This run uses the IHP SG13G2 PDK with a modified .lib file. The gates' delay, capacitance and power values were changed, so the results differ from those of the original IHP SG13G2. The other PDK files (.lef, .gds, wire RC) are unchanged.

### src/rtl/dmem_responder_if.sv
// ----------------------------------------------------------------------------
// dmem_responder_if
// Bundles the MEM-stage data-memory request/response signals shared by the
// pipeline (master) and the data memory responder (slave).
//
// Signals:
//   MemRead   pipeline -> memory  load request
//   MemWrite  pipeline -> memory  store request
//   Address   pipeline -> memory  32-bit byte address
//   WriteData pipeline -> memory  32-bit store data
//   ByteSel   pipeline -> memory  byte-lane enables (only honoured when the
//                                 responder is built with DMEM_BYTE_EN)
//   ReadData  memory -> pipeline  load data, valid while MemDone is high
//   MemStall  memory -> pipeline  pipeline hold request
//   MemDone   memory -> pipeline  one-cycle completion pulse
// ----------------------------------------------------------------------------
interface dmem_responder_if;
    logic        MemRead;
    logic        MemWrite;
    logic [31:0] Address;
    logic [31:0] WriteData;
    logic [3:0]  ByteSel;
    logic [31:0] ReadData;
    logic        MemStall;
    logic        MemDone;

    modport master (
        output MemRead,
        output MemWrite,
        output Address,
        output WriteData,
        output ByteSel,
        input  ReadData,
        input  MemStall,
        input  MemDone
    );

    modport slave (
        input  MemRead,
        input  MemWrite,
        input  Address,
        input  WriteData,
        input  ByteSel,
        output ReadData,
        output MemStall,
        output MemDone
    );
endinterface

### src/rtl/dmem_responder.sv
// ----------------------------------------------------------------------------
// dmem_responder
// Multi-cycle data memory for a pipelined CPU. A load or store seen in IDLE
// is latched, held for LATENCY wait cycles, then completed with a one-cycle
// MemDone pulse. MemStall freezes the pipeline while an access is pending.
//
// Parameters:
//   LATENCY  wait cycles per access, 1..15
//   DEPTH    number of 32-bit words, power of two, at least 2
//
// Ports:
//   clk      sole clock, rising edge
//   rst_n    asynchronous active-low reset; clears FSM, outputs and storage
//   bus      dmem_responder_if.slave (MemRead, MemWrite, Address, WriteData,
//            ByteSel in; ReadData, MemStall, MemDone out)
//
// Build option:
//   DMEM_BYTE_EN  when defined, stores update only lanes with ByteSel[i]=1;
//                 when undefined, ByteSel is ignored and stores write the
//                 full word.
// ----------------------------------------------------------------------------
module dmem_responder #(
    parameter int LATENCY = 2,
    parameter int DEPTH   = 64
) (
    input  logic             clk,
    input  logic             rst_n,
    dmem_responder_if.slave  bus
);

    localparam int          AW       = $clog2(DEPTH);
    localparam logic [3:0]  CNT_LOAD = 4'(LATENCY - 1);

    typedef enum logic [1:0] {
        ST_IDLE,
        ST_WAIT,
        ST_DONE
    } state_t;

    state_t         state;
    state_t         state_next;
    logic [3:0]     cnt;

    logic [AW-1:0]  lat_idx;
    logic [31:0]    lat_wdata;
    logic           lat_read;
    logic           lat_write;
`ifdef DMEM_BYTE_EN
    logic [3:0]     lat_bsel;
`endif

    logic [31:0]    mem [DEPTH];
    logic [31:0]    read_data;

    logic           req;
    logic           commit;
    logic [31:0]    cur_word;
    logic [31:0]    store_word;
    logic           unused_bits;

    assign req      = bus.MemRead | bus.MemWrite;
    // The last wait cycle: storage and ReadData update on the edge that ends it.
    assign commit   = (state == ST_WAIT) && (cnt == 4'd0);
    assign cur_word = mem[lat_idx];

    // Word that a store leaves in storage, merging lanes when byte enables exist.
`ifdef DMEM_BYTE_EN
    always_comb begin
        store_word = cur_word;
        for (int i = 0; i < 4; i++) begin
            if (lat_bsel[i]) begin
                store_word[8*i +: 8] = lat_wdata[8*i +: 8];
            end
        end
    end

    assign unused_bits = ^{bus.Address[31:AW+2], bus.Address[1:0]};
`else
    always_comb begin
        store_word = lat_wdata;
    end

    assign unused_bits = ^{bus.Address[31:AW+2], bus.Address[1:0], bus.ByteSel};
`endif

    // State register.
    always_ff @(posedge clk or negedge rst_n) begin
        if (!rst_n) begin
            state <= ST_IDLE;
        end else begin
            state <= state_next;
        end
    end

    // Next-state logic. DONE always falls back to IDLE so a request held
    // through DONE is only accepted one cycle later.
    always_comb begin
        state_next = state;
        case (state)
            ST_IDLE: begin
                if (req) begin
                    state_next = ST_WAIT;
                end
            end
            ST_WAIT: begin
                if (cnt == 4'd0) begin
                    state_next = ST_DONE;
                end
            end
            ST_DONE: begin
                state_next = ST_IDLE;
            end
            default: begin
                state_next = ST_IDLE;
            end
        endcase
    end

    // Request capture, wait counter, storage and the ReadData register.
    // Inputs are only looked at in IDLE, so anything the pipeline does to
    // them during WAIT cannot disturb the latched access.
    always_ff @(posedge clk or negedge rst_n) begin
        if (!rst_n) begin
            cnt       <= 4'd0;
            lat_idx   <= '0;
            lat_wdata <= 32'd0;
            lat_read  <= 1'b0;
            lat_write <= 1'b0;
`ifdef DMEM_BYTE_EN
            lat_bsel  <= 4'd0;
`endif
            read_data <= 32'd0;
            for (int i = 0; i < DEPTH; i++) begin
                mem[i] <= 32'd0;
            end
        end else begin
            if ((state == ST_IDLE) && req) begin
                cnt       <= CNT_LOAD;
                lat_idx   <= bus.Address[AW+1:2];
                lat_wdata <= bus.WriteData;
                lat_read  <= bus.MemRead;
                lat_write <= bus.MemWrite;
`ifdef DMEM_BYTE_EN
                lat_bsel  <= bus.ByteSel;
`endif
            end else if ((state == ST_WAIT) && (cnt != 4'd0)) begin
                cnt <= cnt - 4'd1;
            end

            if (commit) begin
                if (lat_write) begin
                    mem[lat_idx] <= store_word;
                end
                // A load (alone or combined with a store) returns the
                // pre-write word; a plain store reflects what was stored.
                if (lat_read) begin
                    read_data <= cur_word;
                end else begin
                    read_data <= store_word;
                end
            end
        end
    end

    assign bus.ReadData = read_data;
    assign bus.MemDone  = (state == ST_DONE);
    // Combinational stall, forced low while reset is asserted.
    assign bus.MemStall = rst_n && ((state == ST_WAIT) || ((state == ST_IDLE) && req));

endmodule

### src/flat_wrapper.sv
// flat-port wrapper written by rule: the top's interface ports become plain ports
module dmem_responder_flat 
#(
    parameter int LATENCY = 2,
    parameter int DEPTH   = 64
)
  (clk, rst_n, bus_MemRead, bus_MemWrite, bus_Address, bus_WriteData, bus_ByteSel, bus_ReadData, bus_MemStall, bus_MemDone);
  dmem_responder_if bus_i ();
  input  logic clk;
  input  logic rst_n;
  input wire logic [$bits(bus_i.MemRead)-1:0] bus_MemRead;
  input wire logic [$bits(bus_i.MemWrite)-1:0] bus_MemWrite;
  input wire logic [$bits(bus_i.Address)-1:0] bus_Address;
  input wire logic [$bits(bus_i.WriteData)-1:0] bus_WriteData;
  input wire logic [$bits(bus_i.ByteSel)-1:0] bus_ByteSel;
  output wire logic [$bits(bus_i.ReadData)-1:0] bus_ReadData;
  output wire logic [$bits(bus_i.MemStall)-1:0] bus_MemStall;
  output wire logic [$bits(bus_i.MemDone)-1:0] bus_MemDone;
  assign bus_i.MemRead = bus_MemRead;
  assign bus_i.MemWrite = bus_MemWrite;
  assign bus_i.Address = bus_Address;
  assign bus_i.WriteData = bus_WriteData;
  assign bus_i.ByteSel = bus_ByteSel;
  assign bus_ReadData = bus_i.ReadData;
  assign bus_MemStall = bus_i.MemStall;
  assign bus_MemDone = bus_i.MemDone;
  dmem_responder #(.LATENCY(LATENCY), .DEPTH(DEPTH)) u_core (.clk(clk), .rst_n(rst_n), .bus(bus_i));
endmodule
### config.mk
export PLATFORM = ihp-sg13g2
export DESIGN_NAME = dmem_responder_flat
export DESIGN_NICKNAME = d
export VERILOG_FILES = /design/src/rtl/dmem_responder_if.sv /design/src/rtl/dmem_responder.sv /design/src/flat_wrapper.sv
export SDC_FILE = /design/constraint.sdc
export NUM_CORES = 2
export LEC_CHECK = 0
export BUFFER_PORTS_ARGS = -buffer_cell sg13g2_buf_2
export CAP_MARGIN = 20
export CORE_MARGIN = 24
export CORE_UTILIZATION = 36
export CTS_CLUSTER_DIAMETER = 80
export DETAILED_ROUTE_END_ITERATION = 7
export LIB_FILES = /design/modified/sg13g2_stdcell_typ_1p20V_25C.lib
export PLACE_DENSITY = 0.48
export SYNTH_ARGS = -nofsm -noshare
export SYNTH_HDL_FRONTEND = slang
export SYNTH_SLANG_ARGS = --single-unit
### constraint.sdc
create_clock -name clk -period 2.6 [get_ports clk]
set_input_delay 0.39 -clock clk [delete_from_list [all_inputs] [get_ports clk]]
set_output_delay 0.39 -clock clk [all_outputs]
set_load 0.02 [all_outputs]
### ihp-sg13g2_excerpts/config.mk
# Some lines of ihp-sg13g2/config.mk
# A value set with ?= is a default, which the design's own settings replace.
export DONT_USE_CELLS += \
sg13g2_lgcp_1 \
sg13g2_sighold \
sg13g2_slgcp_1 \
sg13g2_dfrbp_2
export IO_PLACER_V ?= Metal2
export IO_PLACER_H ?= Metal3
export CORE_MARGIN ?= 17.5
export PLACE_DENSITY ?= 0.65
export MIN_ROUTING_LAYER    ?= Metal2
export MAX_ROUTING_LAYER    ?= Metal5
### ihp-sg13g2_excerpts/tech.lef
# Some lines of ihp-sg13g2/lef/sg13g2_tech.lef
LAYER Metal1
  TYPE ROUTING ;
  DIRECTION HORIZONTAL ;
  PITCH 0.42 ;
  WIDTH 0.16 ;
END Metal1
LAYER Metal2
  TYPE ROUTING ;
  DIRECTION VERTICAL ;
  PITCH 0.48 ;
  WIDTH 0.20 ;
END Metal2
LAYER Metal3
  TYPE ROUTING ;
  DIRECTION HORIZONTAL ;
  PITCH 0.42 ;
  WIDTH 0.20 ;
END Metal3
LAYER Metal4
  TYPE ROUTING ;
  DIRECTION VERTICAL ;
  PITCH 0.48 ;
  WIDTH 0.20 ;
END Metal4
LAYER Metal5
  TYPE ROUTING ;
  DIRECTION HORIZONTAL ;
  PITCH 0.42 ;
  WIDTH 0.20 ;
END Metal5
# Some lines of ihp-sg13g2/lef/sg13g2_stdcell.lef
SITE CoreSite
  CLASS CORE ;
  SIZE 0.48 BY 3.78 ;
END CoreSite
### ihp-sg13g2_excerpts/setRC.tcl
# Some lines of ihp-sg13g2/setRC.tcl
# Resistance in kohm and capacitance in pF, per um of wire. Final timing uses extracted values instead.
set_layer_rc -layer Metal2 -resistance 2.53519E-03 -capacitance 1.69121E-04
set_layer_rc -layer Metal3 -resistance 1.54329E-03 -capacitance 1.82832E-04
set_layer_rc -layer Metal4 -resistance 6.31424E-04 -capacitance 1.66454E-04
set_layer_rc -layer Metal5 -resistance 6.84051E-04 -capacitance 8.57431E-05
set_wire_rc -signal -resistance 2.07259E-03 -capacitance 1.73072E-04
set_wire_rc -clock -resistance 2.48603E-03 -capacitance 1.44812E-04
### ihp-sg13g2_excerpts/modified/cells.lib
/* modified .lib (not the original values) */
/* An excerpt, not the whole library; the values are the modified ones that the flow read. Cells:
   for some kinds of gate, the type with the most total area after synthesis. Some cells of the
   worst setup path after synthesis are included. Delay tables are given for some arcs of that path,
   cut to the rows and columns near its slews and loads. Further tables are examples, with their
   first few index points only. Everything else is left out. */
/* /design/modified/sg13g2_stdcell_typ_1p20V_25C.lib (modified) */
library (sg13g2_stdcell_typ_1p20V_25C) {
  delay_model : table_lookup;
  capacitive_load_unit (1,pf);
  leakage_power_unit : "1pW";
  time_unit : "1ns";
  voltage_unit : "1V";
  input_threshold_pct_fall : 50;
  input_threshold_pct_rise : 50;
  nom_voltage : 1.2;
  output_threshold_pct_fall : 50;
  output_threshold_pct_rise : 50;
  slew_lower_threshold_pct_fall : 20;
  slew_lower_threshold_pct_rise : 20;
  slew_upper_threshold_pct_fall : 80;
  slew_upper_threshold_pct_rise : 80;
  power_lut_template (POWER_7x7ds1) {
    variable_1 : input_transition_time;
    variable_2 : total_output_net_capacitance;
  }
  lu_table_template (TIMING_DELAY_7x7ds1) {
    variable_1 : input_net_transition;
    variable_2 : total_output_net_capacitance;
  }
  power_lut_template (passive_POWER_7x1ds1) {
    variable_1 : input_transition_time;
  }
  cell (sg13g2_a22oi_1) {
    area : 10.8486;
    cell_leakage_power : 163.861;
    pin (Y) {
      direction : "output";
      function : "!((A1*A2)+(B1*B2))";
      timing () {
        related_pin : "A1";
        timing_sense : negative_unate;
        timing_type : combinational;
        cell_rise (TIMING_DELAY_7x7ds1) {
          index_1 ("0.0186, 0.0966, 0.174");
          index_2 ("0.001, 0.0234");
          values ( \
            "0.05029, 0.172562", \
            "0.076286, 0.203536", \
            "0.091745, 0.229318" \
          );
        }
      }
    }
    pin (A1) {
      direction : "input";
      capacitance : 0.00214149;
    }
    pin (A2) {
      direction : "input";
      capacitance : 0.00213603;
    }
    pin (B1) {
      direction : "input";
      capacitance : 0.00209613;
    }
    pin (B2) {
      direction : "input";
      capacitance : 0.00208062;
    }
  }
  cell (sg13g2_and2_1) {
    area : 9.072;
    cell_leakage_power : 205.039;
    pin (X) {
      direction : "output";
      function : "(A*B)";
      timing () {
        related_pin : "B";
        timing_sense : positive_unate;
        timing_type : combinational;
        cell_fall (TIMING_DELAY_7x7ds1) {
          index_1 ("0.0186, 0.0966");
          index_2 ("0.001, 0.0234");
          values ( \
            "0.0559148, 0.107348", \
            "0.088603, 0.141065" \
          );
        }
      }
    }
    pin (A) {
      direction : "input";
      capacitance : 0.00200862;
    }
    pin (B) {
      direction : "input";
      capacitance : 0.00200353;
    }
  }
  cell (sg13g2_buf_1) {
    area : 7.2576;
    pin (X) {
      direction : "output";
      function : "A";
      timing () {
        related_pin : "A";
        timing_sense : positive_unate;
        timing_type : combinational;
        cell_rise (TIMING_DELAY_7x7ds1) {
          index_1 ("0.0186, 0.0966");
          index_2 ("0.001, 0.0234, 0.039");
          values ( \
            "0.0313116, 0.0726485, 0.100101", \
            "0.0522738, 0.0940136, 0.121511" \
          );
        }
      }
    }
    pin (A) {
      direction : "input";
      capacitance : 0.00194652;
    }
  }
  cell (sg13g2_buf_8) {
    area : 23.5872;
    cell_leakage_power : 1115.23;
    pin (X) {
      direction : "output";
      function : "A";
      internal_power () {
        related_pin : "A";
        rise_power (POWER_7x7ds1) {
          index_1 ("0.0186, 0.0966");
          index_2 ("0.001, 0.1872");
          values ( \
            "0.0686452, 0.076496", \
            "0.0672929, 0.0727254" \
          );
        }
      }
    }
    pin (A) {
      direction : "input";
      capacitance : 0.00736657;
    }
  }
  cell (sg13g2_dfrbpq_1) {
    area : 48.9888;
    cell_leakage_power : 730.038;
    pin (Q) {
      direction : "output";
      function : "IQ";
      timing () {
        related_pin : "CLK";
        timing_sense : non_unate;
        timing_type : rising_edge;
        cell_rise (TIMING_DELAY_7x7ds1) {
          index_1 ("0.0186, 0.0966, 0.174");
          index_2 ("0.001, 0.0234, 0.039");
          values ( \
            "0.143807, 0.203832, 0.243682", \
            "0.178372, 0.238926, 0.278883", \
            "0.201988, 0.26243, 0.302377" \
          );
        }
      }
    }
    pin (CLK) {
      direction : "input";
      capacitance : 0.00207726;
      internal_power () {
        rise_power (passive_POWER_7x1ds1) {
          index_1 ("0.0186, 0.0966");
          values ( \
            "0.0199947, 0.0192955" \
          );
        }
      }
    }
    pin (D) {
      direction : "input";
      capacitance : 0.00106471;
    }
    pin (RESET_B) {
      direction : "input";
      capacitance : 0.00381499;
    }
    ff (IQ,IQN) {
      clear : "RESET_B'";
      clocked_on : "CLK";
      next_state : "D";
    }
  }
  cell (sg13g2_inv_1) {
    area : 5.4432;
    cell_leakage_power : 132.307;
    pin (Y) {
      direction : "output";
      function : "!(A)";
      timing () {
        related_pin : "A";
        timing_sense : negative_unate;
        timing_type : combinational;
        cell_rise (TIMING_DELAY_7x7ds1) {
          index_1 ("0.0186, 0.0966");
          index_2 ("0.001, 0.0234");
          values ( \
            "0.0183026, 0.0755582", \
            "0.0354517, 0.113367" \
          );
        }
      }
    }
    pin (A) {
      direction : "input";
      capacitance : 0.00197854;
    }
  }
  cell (sg13g2_mux2_1) {
    area : 18.144;
    cell_leakage_power : 258.656;
    pin (X) {
      direction : "output";
      function : "(!S*A0)+(S*A1)";
      timing () {
        related_pin : "A0";
        timing_sense : positive_unate;
        timing_type : combinational;
        cell_rise (TIMING_DELAY_7x7ds1) {
          index_1 ("0.0186, 0.0966");
          index_2 ("0.001, 0.0234");
          values ( \
            "0.0404365, 0.076582", \
            "0.0586134, 0.0949291" \
          );
        }
      }
      internal_power () {
        related_pin : "S";
        rise_power (POWER_7x7ds1) {
          index_1 ("0.0186, 0.0966, 0.174");
          index_2 ("0.001, 0.0234");
          values ( \
            "0.011709, 0.0122", \
            "0.0115912, 0.0120573", \
            "0.011551, 0.0119257" \
          );
        }
      }
    }
    pin (A0) {
      direction : "input";
      capacitance : 0.0020298;
    }
    pin (A1) {
      direction : "input";
      capacitance : 0.00210577;
    }
    pin (S) {
      direction : "input";
      capacitance : 0.00368673;
    }
  }
  cell (sg13g2_nand2_1) {
    area : 7.2576;
    cell_leakage_power : 184.428;
    pin (Y) {
      direction : "output";
      function : "!(A*B)";
      timing () {
        related_pin : "B";
        timing_sense : negative_unate;
        timing_type : combinational;
        cell_fall (TIMING_DELAY_7x7ds1) {
          index_1 ("0.0186, 0.0966, 0.174");
          index_2 ("0.001, 0.0234");
          values ( \
            "0.0185823, 0.0679328", \
            "0.031638, 0.0874818", \
            "0.0392047, 0.10407" \
          );
        }
      }
    }
    pin (A) {
      direction : "input";
      capacitance : 0.00207787;
    }
    pin (B) {
      direction : "input";
      capacitance : 0.00214425;
    }
  }
  cell (sg13g2_nand2b_1) {
    area : 9.072;
    pin (Y) {
      direction : "output";
      function : "!(!A_N*B)";
      timing () {
        related_pin : "A_N";
        timing_sense : positive_unate;
        timing_type : combinational;
        cell_rise (TIMING_DELAY_7x7ds1) {
          index_1 ("0.0186, 0.0966, 0.174");
          index_2 ("0.001, 0.0234");
          values ( \
            "0.0276076, 0.0623084", \
            "0.0452838, 0.0802871", \
            "0.0564318, 0.0917552" \
          );
        }
      }
    }
    pin (A_N) {
      direction : "input";
      capacitance : 0.00161437;
    }
    pin (B) {
      direction : "input";
      capacitance : 0.00217827;
    }
  }
  cell (sg13g2_nor2_1) {
    area : 7.2576;
    cell_leakage_power : 134.336;
    pin (Y) {
      direction : "output";
      function : "!(A+B)";
      timing () {
        related_pin : "A";
        timing_sense : negative_unate;
        timing_type : combinational;
        cell_rise (TIMING_DELAY_7x7ds1) {
          index_1 ("0.0186, 0.0966");
          index_2 ("0.001, 0.0234");
          values ( \
            "0.0268467, 0.110667", \
            "0.0419908, 0.130586" \
          );
        }
      }
    }
    pin (A) {
      direction : "input";
      capacitance : 0.00209807;
    }
    pin (B) {
      direction : "input";
      capacitance : 0.00201415;
    }
  }
  cell (sg13g2_o21ai_1) {
    area : 9.072;
    cell_leakage_power : 279.874;
    pin (Y) {
      direction : "output";
      function : "!((A1+A2)*B1)";
      timing () {
        related_pin : "A1";
        timing_sense : negative_unate;
        timing_type : combinational;
        cell_rise (TIMING_DELAY_7x7ds1) {
          index_1 ("0.0186, 0.0966, 0.174");
          index_2 ("0.001, 0.0234, 0.039");
          values ( \
            "0.0541416, 0.181138, 0.268097", \
            "0.0772321, 0.207386, 0.294574", \
            "0.092246, 0.22985, 0.317357" \
          );
        }
      }
    }
    pin (A1) {
      direction : "input";
      capacitance : 0.00256238;
    }
    pin (A2) {
      direction : "input";
      capacitance : 0.00253886;
    }
    pin (B1) {
      direction : "input";
      capacitance : 0.00243932;
    }
  }
  cell (sg13g2_or2_1) {
    area : 9.072;
    cell_leakage_power : 180.385;
    pin (X) {
      direction : "output";
      function : "(A+B)";
      timing () {
        related_pin : "A";
        timing_sense : positive_unate;
        timing_type : combinational;
        cell_rise (TIMING_DELAY_7x7ds1) {
          index_1 ("0.0186, 0.0966");
          index_2 ("0.001, 0.0234, 0.039");
          values ( \
            "0.0479117, 0.10399, 0.140908", \
            "0.0795008, 0.136024, 0.172987" \
          );
        }
      }
    }
    pin (A) {
      direction : "input";
      capacitance : 0.00207375;
    }
    pin (B) {
      direction : "input";
      capacitance : 0.00192958;
    }
  }
}
The following results are with the modified .lib, not the original.
The excerpt's cells in the synthesized netlist
Instances and area: dfrbpq_1 (count 2126, area of all instances 104150.2 um^2); mux2_1 (count 2458, area of all instances 44598.0 um^2); buf_8 (count 300, area of all instances 7076.2 um^2); a22oi_1 (count 330, area of all instances 3580.0 um^2); o21ai_1 (count 252, area of all instances 2286.1 um^2); buf_1 (count 291, area of all instances 2112.0 um^2); nor2_1 (count 130, area of all instances 943.5 um^2); nand2_1 (count 102, area of all instances 740.3 um^2); nand2b_1 (count 76, area of all instances 689.5 um^2); and2_1 (count 45, area of all instances 408.2 um^2); or2_1 (count 19, area of all instances 172.4 um^2); inv_1 (count 19, area of all instances 103.4 um^2); types not in the excerpt (20) (count 1067, area of all instances 17298.5 um^2); total (count 7215, area of all instances 184158.2 um^2).

Slew, load and delay along the worst setup path after synthesis
Ideal clock, no wire load.

Kind: input to output. Arrival at the input port: 0.3900 ns.

Arc by arc: nor2_1 (timing arc A -> Y, transitions fall -> rise, slew at the input 0.0000 ns, fanout 2, load 0.0037 pF, arc delay 0.0332 ns, output arrival 0.4232 ns); nand2b_1 (timing arc A_N -> Y, transitions rise -> rise, slew at the input 0.0300 ns, fanout 1, load 0.0020 pF, arc delay 0.0317 ns, output arrival 0.4549 ns); buf_1 (timing arc A -> X, transitions rise -> rise, slew at the input 0.0119 ns, fanout 4, load 0.0090 pF, arc delay 0.0442 ns, output arrival 0.4992 ns); nand2_1 (timing arc B -> Y, transitions rise -> fall, slew at the input 0.0292 ns, fanout 2, load 0.0043 pF, arc delay 0.0278 ns, output arrival 0.5270 ns); and2_1 (timing arc B -> X, transitions fall -> fall, slew at the input 0.0217 ns, fanout 1, load 0.0200 pF, arc delay 0.1009 ns, output arrival 0.6278 ns).

Arrival time: 0.6278 ns. Required time: 2.2100 ns. Setup slack: 1.5822 ns.

The following results are with the modified .lib, not the original.
==> metrics.csv <==
metric;value;unit
outcome;finished, violations left;
violated checks;max-fanout violations;
largest net degree at the start of global routing;9;
Register-to-Register Path Depth;10;
Seq pwr share;56.0;%
CTS Root Cell;buf_16;
HP Class;register to register;
htree depth;6;
I/O Pins;106;
FF+latch count, synth;2126;
share of cells above drive strength 1;8.360;%
count of pins over their slew limit;0;
DR iter-0 viols;4163;
cell count after synthesis;7215;
Max Cap Viol;0;
peak per-stage delay on the critical path;0.45;ns
unrepaired setup endpoints after global routing;false;
Metal3 WL post-DR;257000;µm
sw power;28.85;mW
DRC Markers;0;
fmax;412.0;MHz
critical path class;register to register;
Pwr Density;944.3;nW/µm²
DR vias;65270;
minimum clock period;2.427;ns
well tap count;0;
CP Cell Sequence;buf_1 -> nor2b_1 -> buf_2 -> buf_2 -> a22oi_1 -> a21o_1 -> a21oi_1 -> a221oi_1 -> buf_1 -> a21oi_1;
Via density;7.765;
Routed Metal4 length;11960;µm
WL Metal2;246400;µm
Reg2Reg Setup Slack;0.17;ns
post-CTS setup buffers;0;
Clock power frac;26.7;%
total gr overflow;0;
total track usage;10.97;%
CP Launch Point;u_core.lat_idx[2]$_DFFE_PN0P_;
Top delay family on crit path;compound AO/OA/AOI/OAI gates;
TritonRoute pass-1 iters;5;
Clock Latency Late Sink;0.27;ns
Syn Nets;7287;
P&R area growth vs syn;9.512;%
Routed Antenna Nets;0;
Max VDD drop;14.42;mV
register area;104200;µm²
post-route clock skew;0.01562;ns
fin nets;8413;
Sw Share;15.15;%
Clock Tree Buf Depth;4;
WP buf/inv;4;
internal power;161.6;mW
Stages on worst setup path;10;
vias in the first global route;70120;
setup TNS;0;ns
Worst EP arrival;2.58;ns
pins over their fanout limit;1;
Worst Setup End Kind;register;
core area;508300;µm²
DIE HEIGHT;763.3;µm
CTS tree;done;
measured slew at the worst slew-check pin;0.7453;ns
Leakage;27250;nW
DP HPWL;389100;µm
row cnt;188;
Worst EP required;2.75;ns
CP max-delay cell;dfrbpq_1;
Critical R2R Launch;u_core.lat_idx[2]$_DFFE_PN0P_;
CP endpoint;u_core.bus.ReadData[15]$_DFFE_PN0P_;
number of library cell types mapped by synthesis;32;
Rel. slew slack;70.28;%
routed len/inst;61.48;µm
Mapped Area;184200;µm²
first-pass GRT wire length;700300;µm
PostCTS Resize Cnt;0;
startpoint types;register;
total wire length;516700;µm
PortBufs;75;
Yosys Warn Count;1;
Initial Util;36.24;%
Clk pin slew, worst setup/hold paths;0.01;ns
Top FF cell, synth;dfrbpq_1;
Seq/Total Area, Yosys;56.55;%
Hold Violations, Final;0;
Logic pwr share;17.4;%
initial antenna violation count;18;
Mean Syn Cell Area;25.53;µm²
Final Setup Violations;0;
Crit Reg-Reg Endpoint;u_core.bus.ReadData[15]$_DFFE_PN0P_;
Die X;763.3;µm
GP Congestion;0.4925;
hold-fix buffers at CTS;0;
fin crit share;93.35;%
CTS Buf Count;341;
total power draw;190.5;mW
Clock Sink Count;2126;
Fill cells;29310;
footprint of the multi-input gates;66880;µm²
Die Area;582600;µm²
crit-path max FO;8;
## synthesized netlist by cell type, types with 102 or more instances
cell | instances | area share [%]
a22oi_1 | 330 | 1.9
buf_8 | 300 | 3.8
a221oi_1 | 203 | 1.6
o21ai_1 | 252 | 1.2
buf_4 | 210 | 1.7
nand2_1 | 102 | 0.40
a21oi_1 | 152 | 0.75
dfrbpq_1 | 2126 | 57
mux2_1 | 2458 | 24
buf_1 | 291 | 1.1
mux4_1 | 165 | 3.4
nor2_1 | 130 | 0.51
## cell families after synthesis
kind of cell / Yosys count / share of synthesized area, %
DFF: 2126 / 56.55
buffers and inverters: 901 / 7.137
and+or+nand+nor: 580 / 2.812
AOI/OAI and AO/OA: 985 / 5.865
muxes: 2623 / 27.63
## worst min path at each step
stage / startpoint / endpoint / slack (ns) / depth (start not counted)
5_1_grt: bus_WriteData[16] / u_core.lat_wdata[16]$_DFFE_PN0P_ / 0.07 / 2
4_1_cts: bus_WriteData[16] / u_core.lat_wdata[16]$_DFFE_PN0P_ / 0.05 / 2
3_3_place_gp: u_core.mem[1978]$_DFFE_PN0P_ / u_core.mem[1978]$_DFFE_PN0P_ / 0.23 / 1
6_report: u_core.mem[205]$_DFFE_PN0P_ / u_core.mem[205]$_DFFE_PN0P_ / 0.23 / 1
3_5_place_dp: u_core.mem[1978]$_DFFE_PN0P_ / u_core.mem[1978]$_DFFE_PN0P_ / 0.23 / 1
2_1_floorplan: u_core.mem[1099]$_DFFE_PN0P_ / u_core.mem[1099]$_DFFE_PN0P_ / 0.22 / 1
## cell type report
class                      instances  share of cell area, %
antenna                            8                0.02159
inverter                          21                0.05847
clock inverter                     3                0.01439
timing repair buffer            1663                  6.236
sequential                      2126                  51.64
clock buffer                     396                  8.870
multi-input combinational       4188                  33.16
## layer usage
metal | up-vias | share of wire (%) | global-route usage (%)
Metal5 | - | 0.26 | 0.07418
Metal4 | 72 | 2.3 | 0.1801
Metal3 | 1314 | 50 | 19.82
Metal2 | 33240 | 48 | 24.12
Metal1 | 30640 | - | -
## cells in the final DEF (no fill, tap or decap), drive strengths merged
cell type and instances:
a21o 48, a21oi 152, a221oi 203, a22oi 330, and2 45, and3 15, and4 26, antennanp 8
buf 2059, dfrbpq 2126, inv 24, mux2 2458, mux4 165, nand2 102, nand2b 76, nand3 61
nand3b 10, nand4 11, nor2 147, nor2b 36, nor3 11, nor4 14, o21ai 252, or2 19
or3 7
## stage by stage
step                      area (µm²)  worst slack (ns)  util (%)  std cells  hold WS [ns]
after floorplan               184200             1.582         -       7215        0.2236
after global placement        183700            0.1787     36.15       7998        0.2308
after detailed placement      183700            0.1479     36.15       7998        0.2312
after CTS                     201600           0.09422     39.67       8397       0.05076
after global routing          201600           0.02151     39.67       8397       0.06633
final                         201700            0.1728     39.68       8405        0.2342
## flip-flops by register name, summed over array words and instances (netlist names)
signal               flops
u_core.mem            2048
u_core.bus.ReadData     32
u_core.lat_wdata        32
u_core.lat_idx           6
u_core.cnt               4
u_core.state             2
u_core.lat_read          1
u_core.lat_write         1
## power by group through the flow
| stage | Combinational [mW] | Clock (mW) | Sequential, mW |
|---|---|---|---|
| 2_1_floorplan | 24.4 | 0 | 105 |
| 3_3_place_gp | 32.8 | 0 | 107 |
| 3_5_place_dp | 32.9 | 0 | 107 |
| 4_1_cts | 33.0 | 50.5 | 107 |
| 5_1_grt | 35.2 | 51.8 | 107 |
| 6_report | 33.1 | 50.8 | 107 |
(Power assumes the default switching activity.)
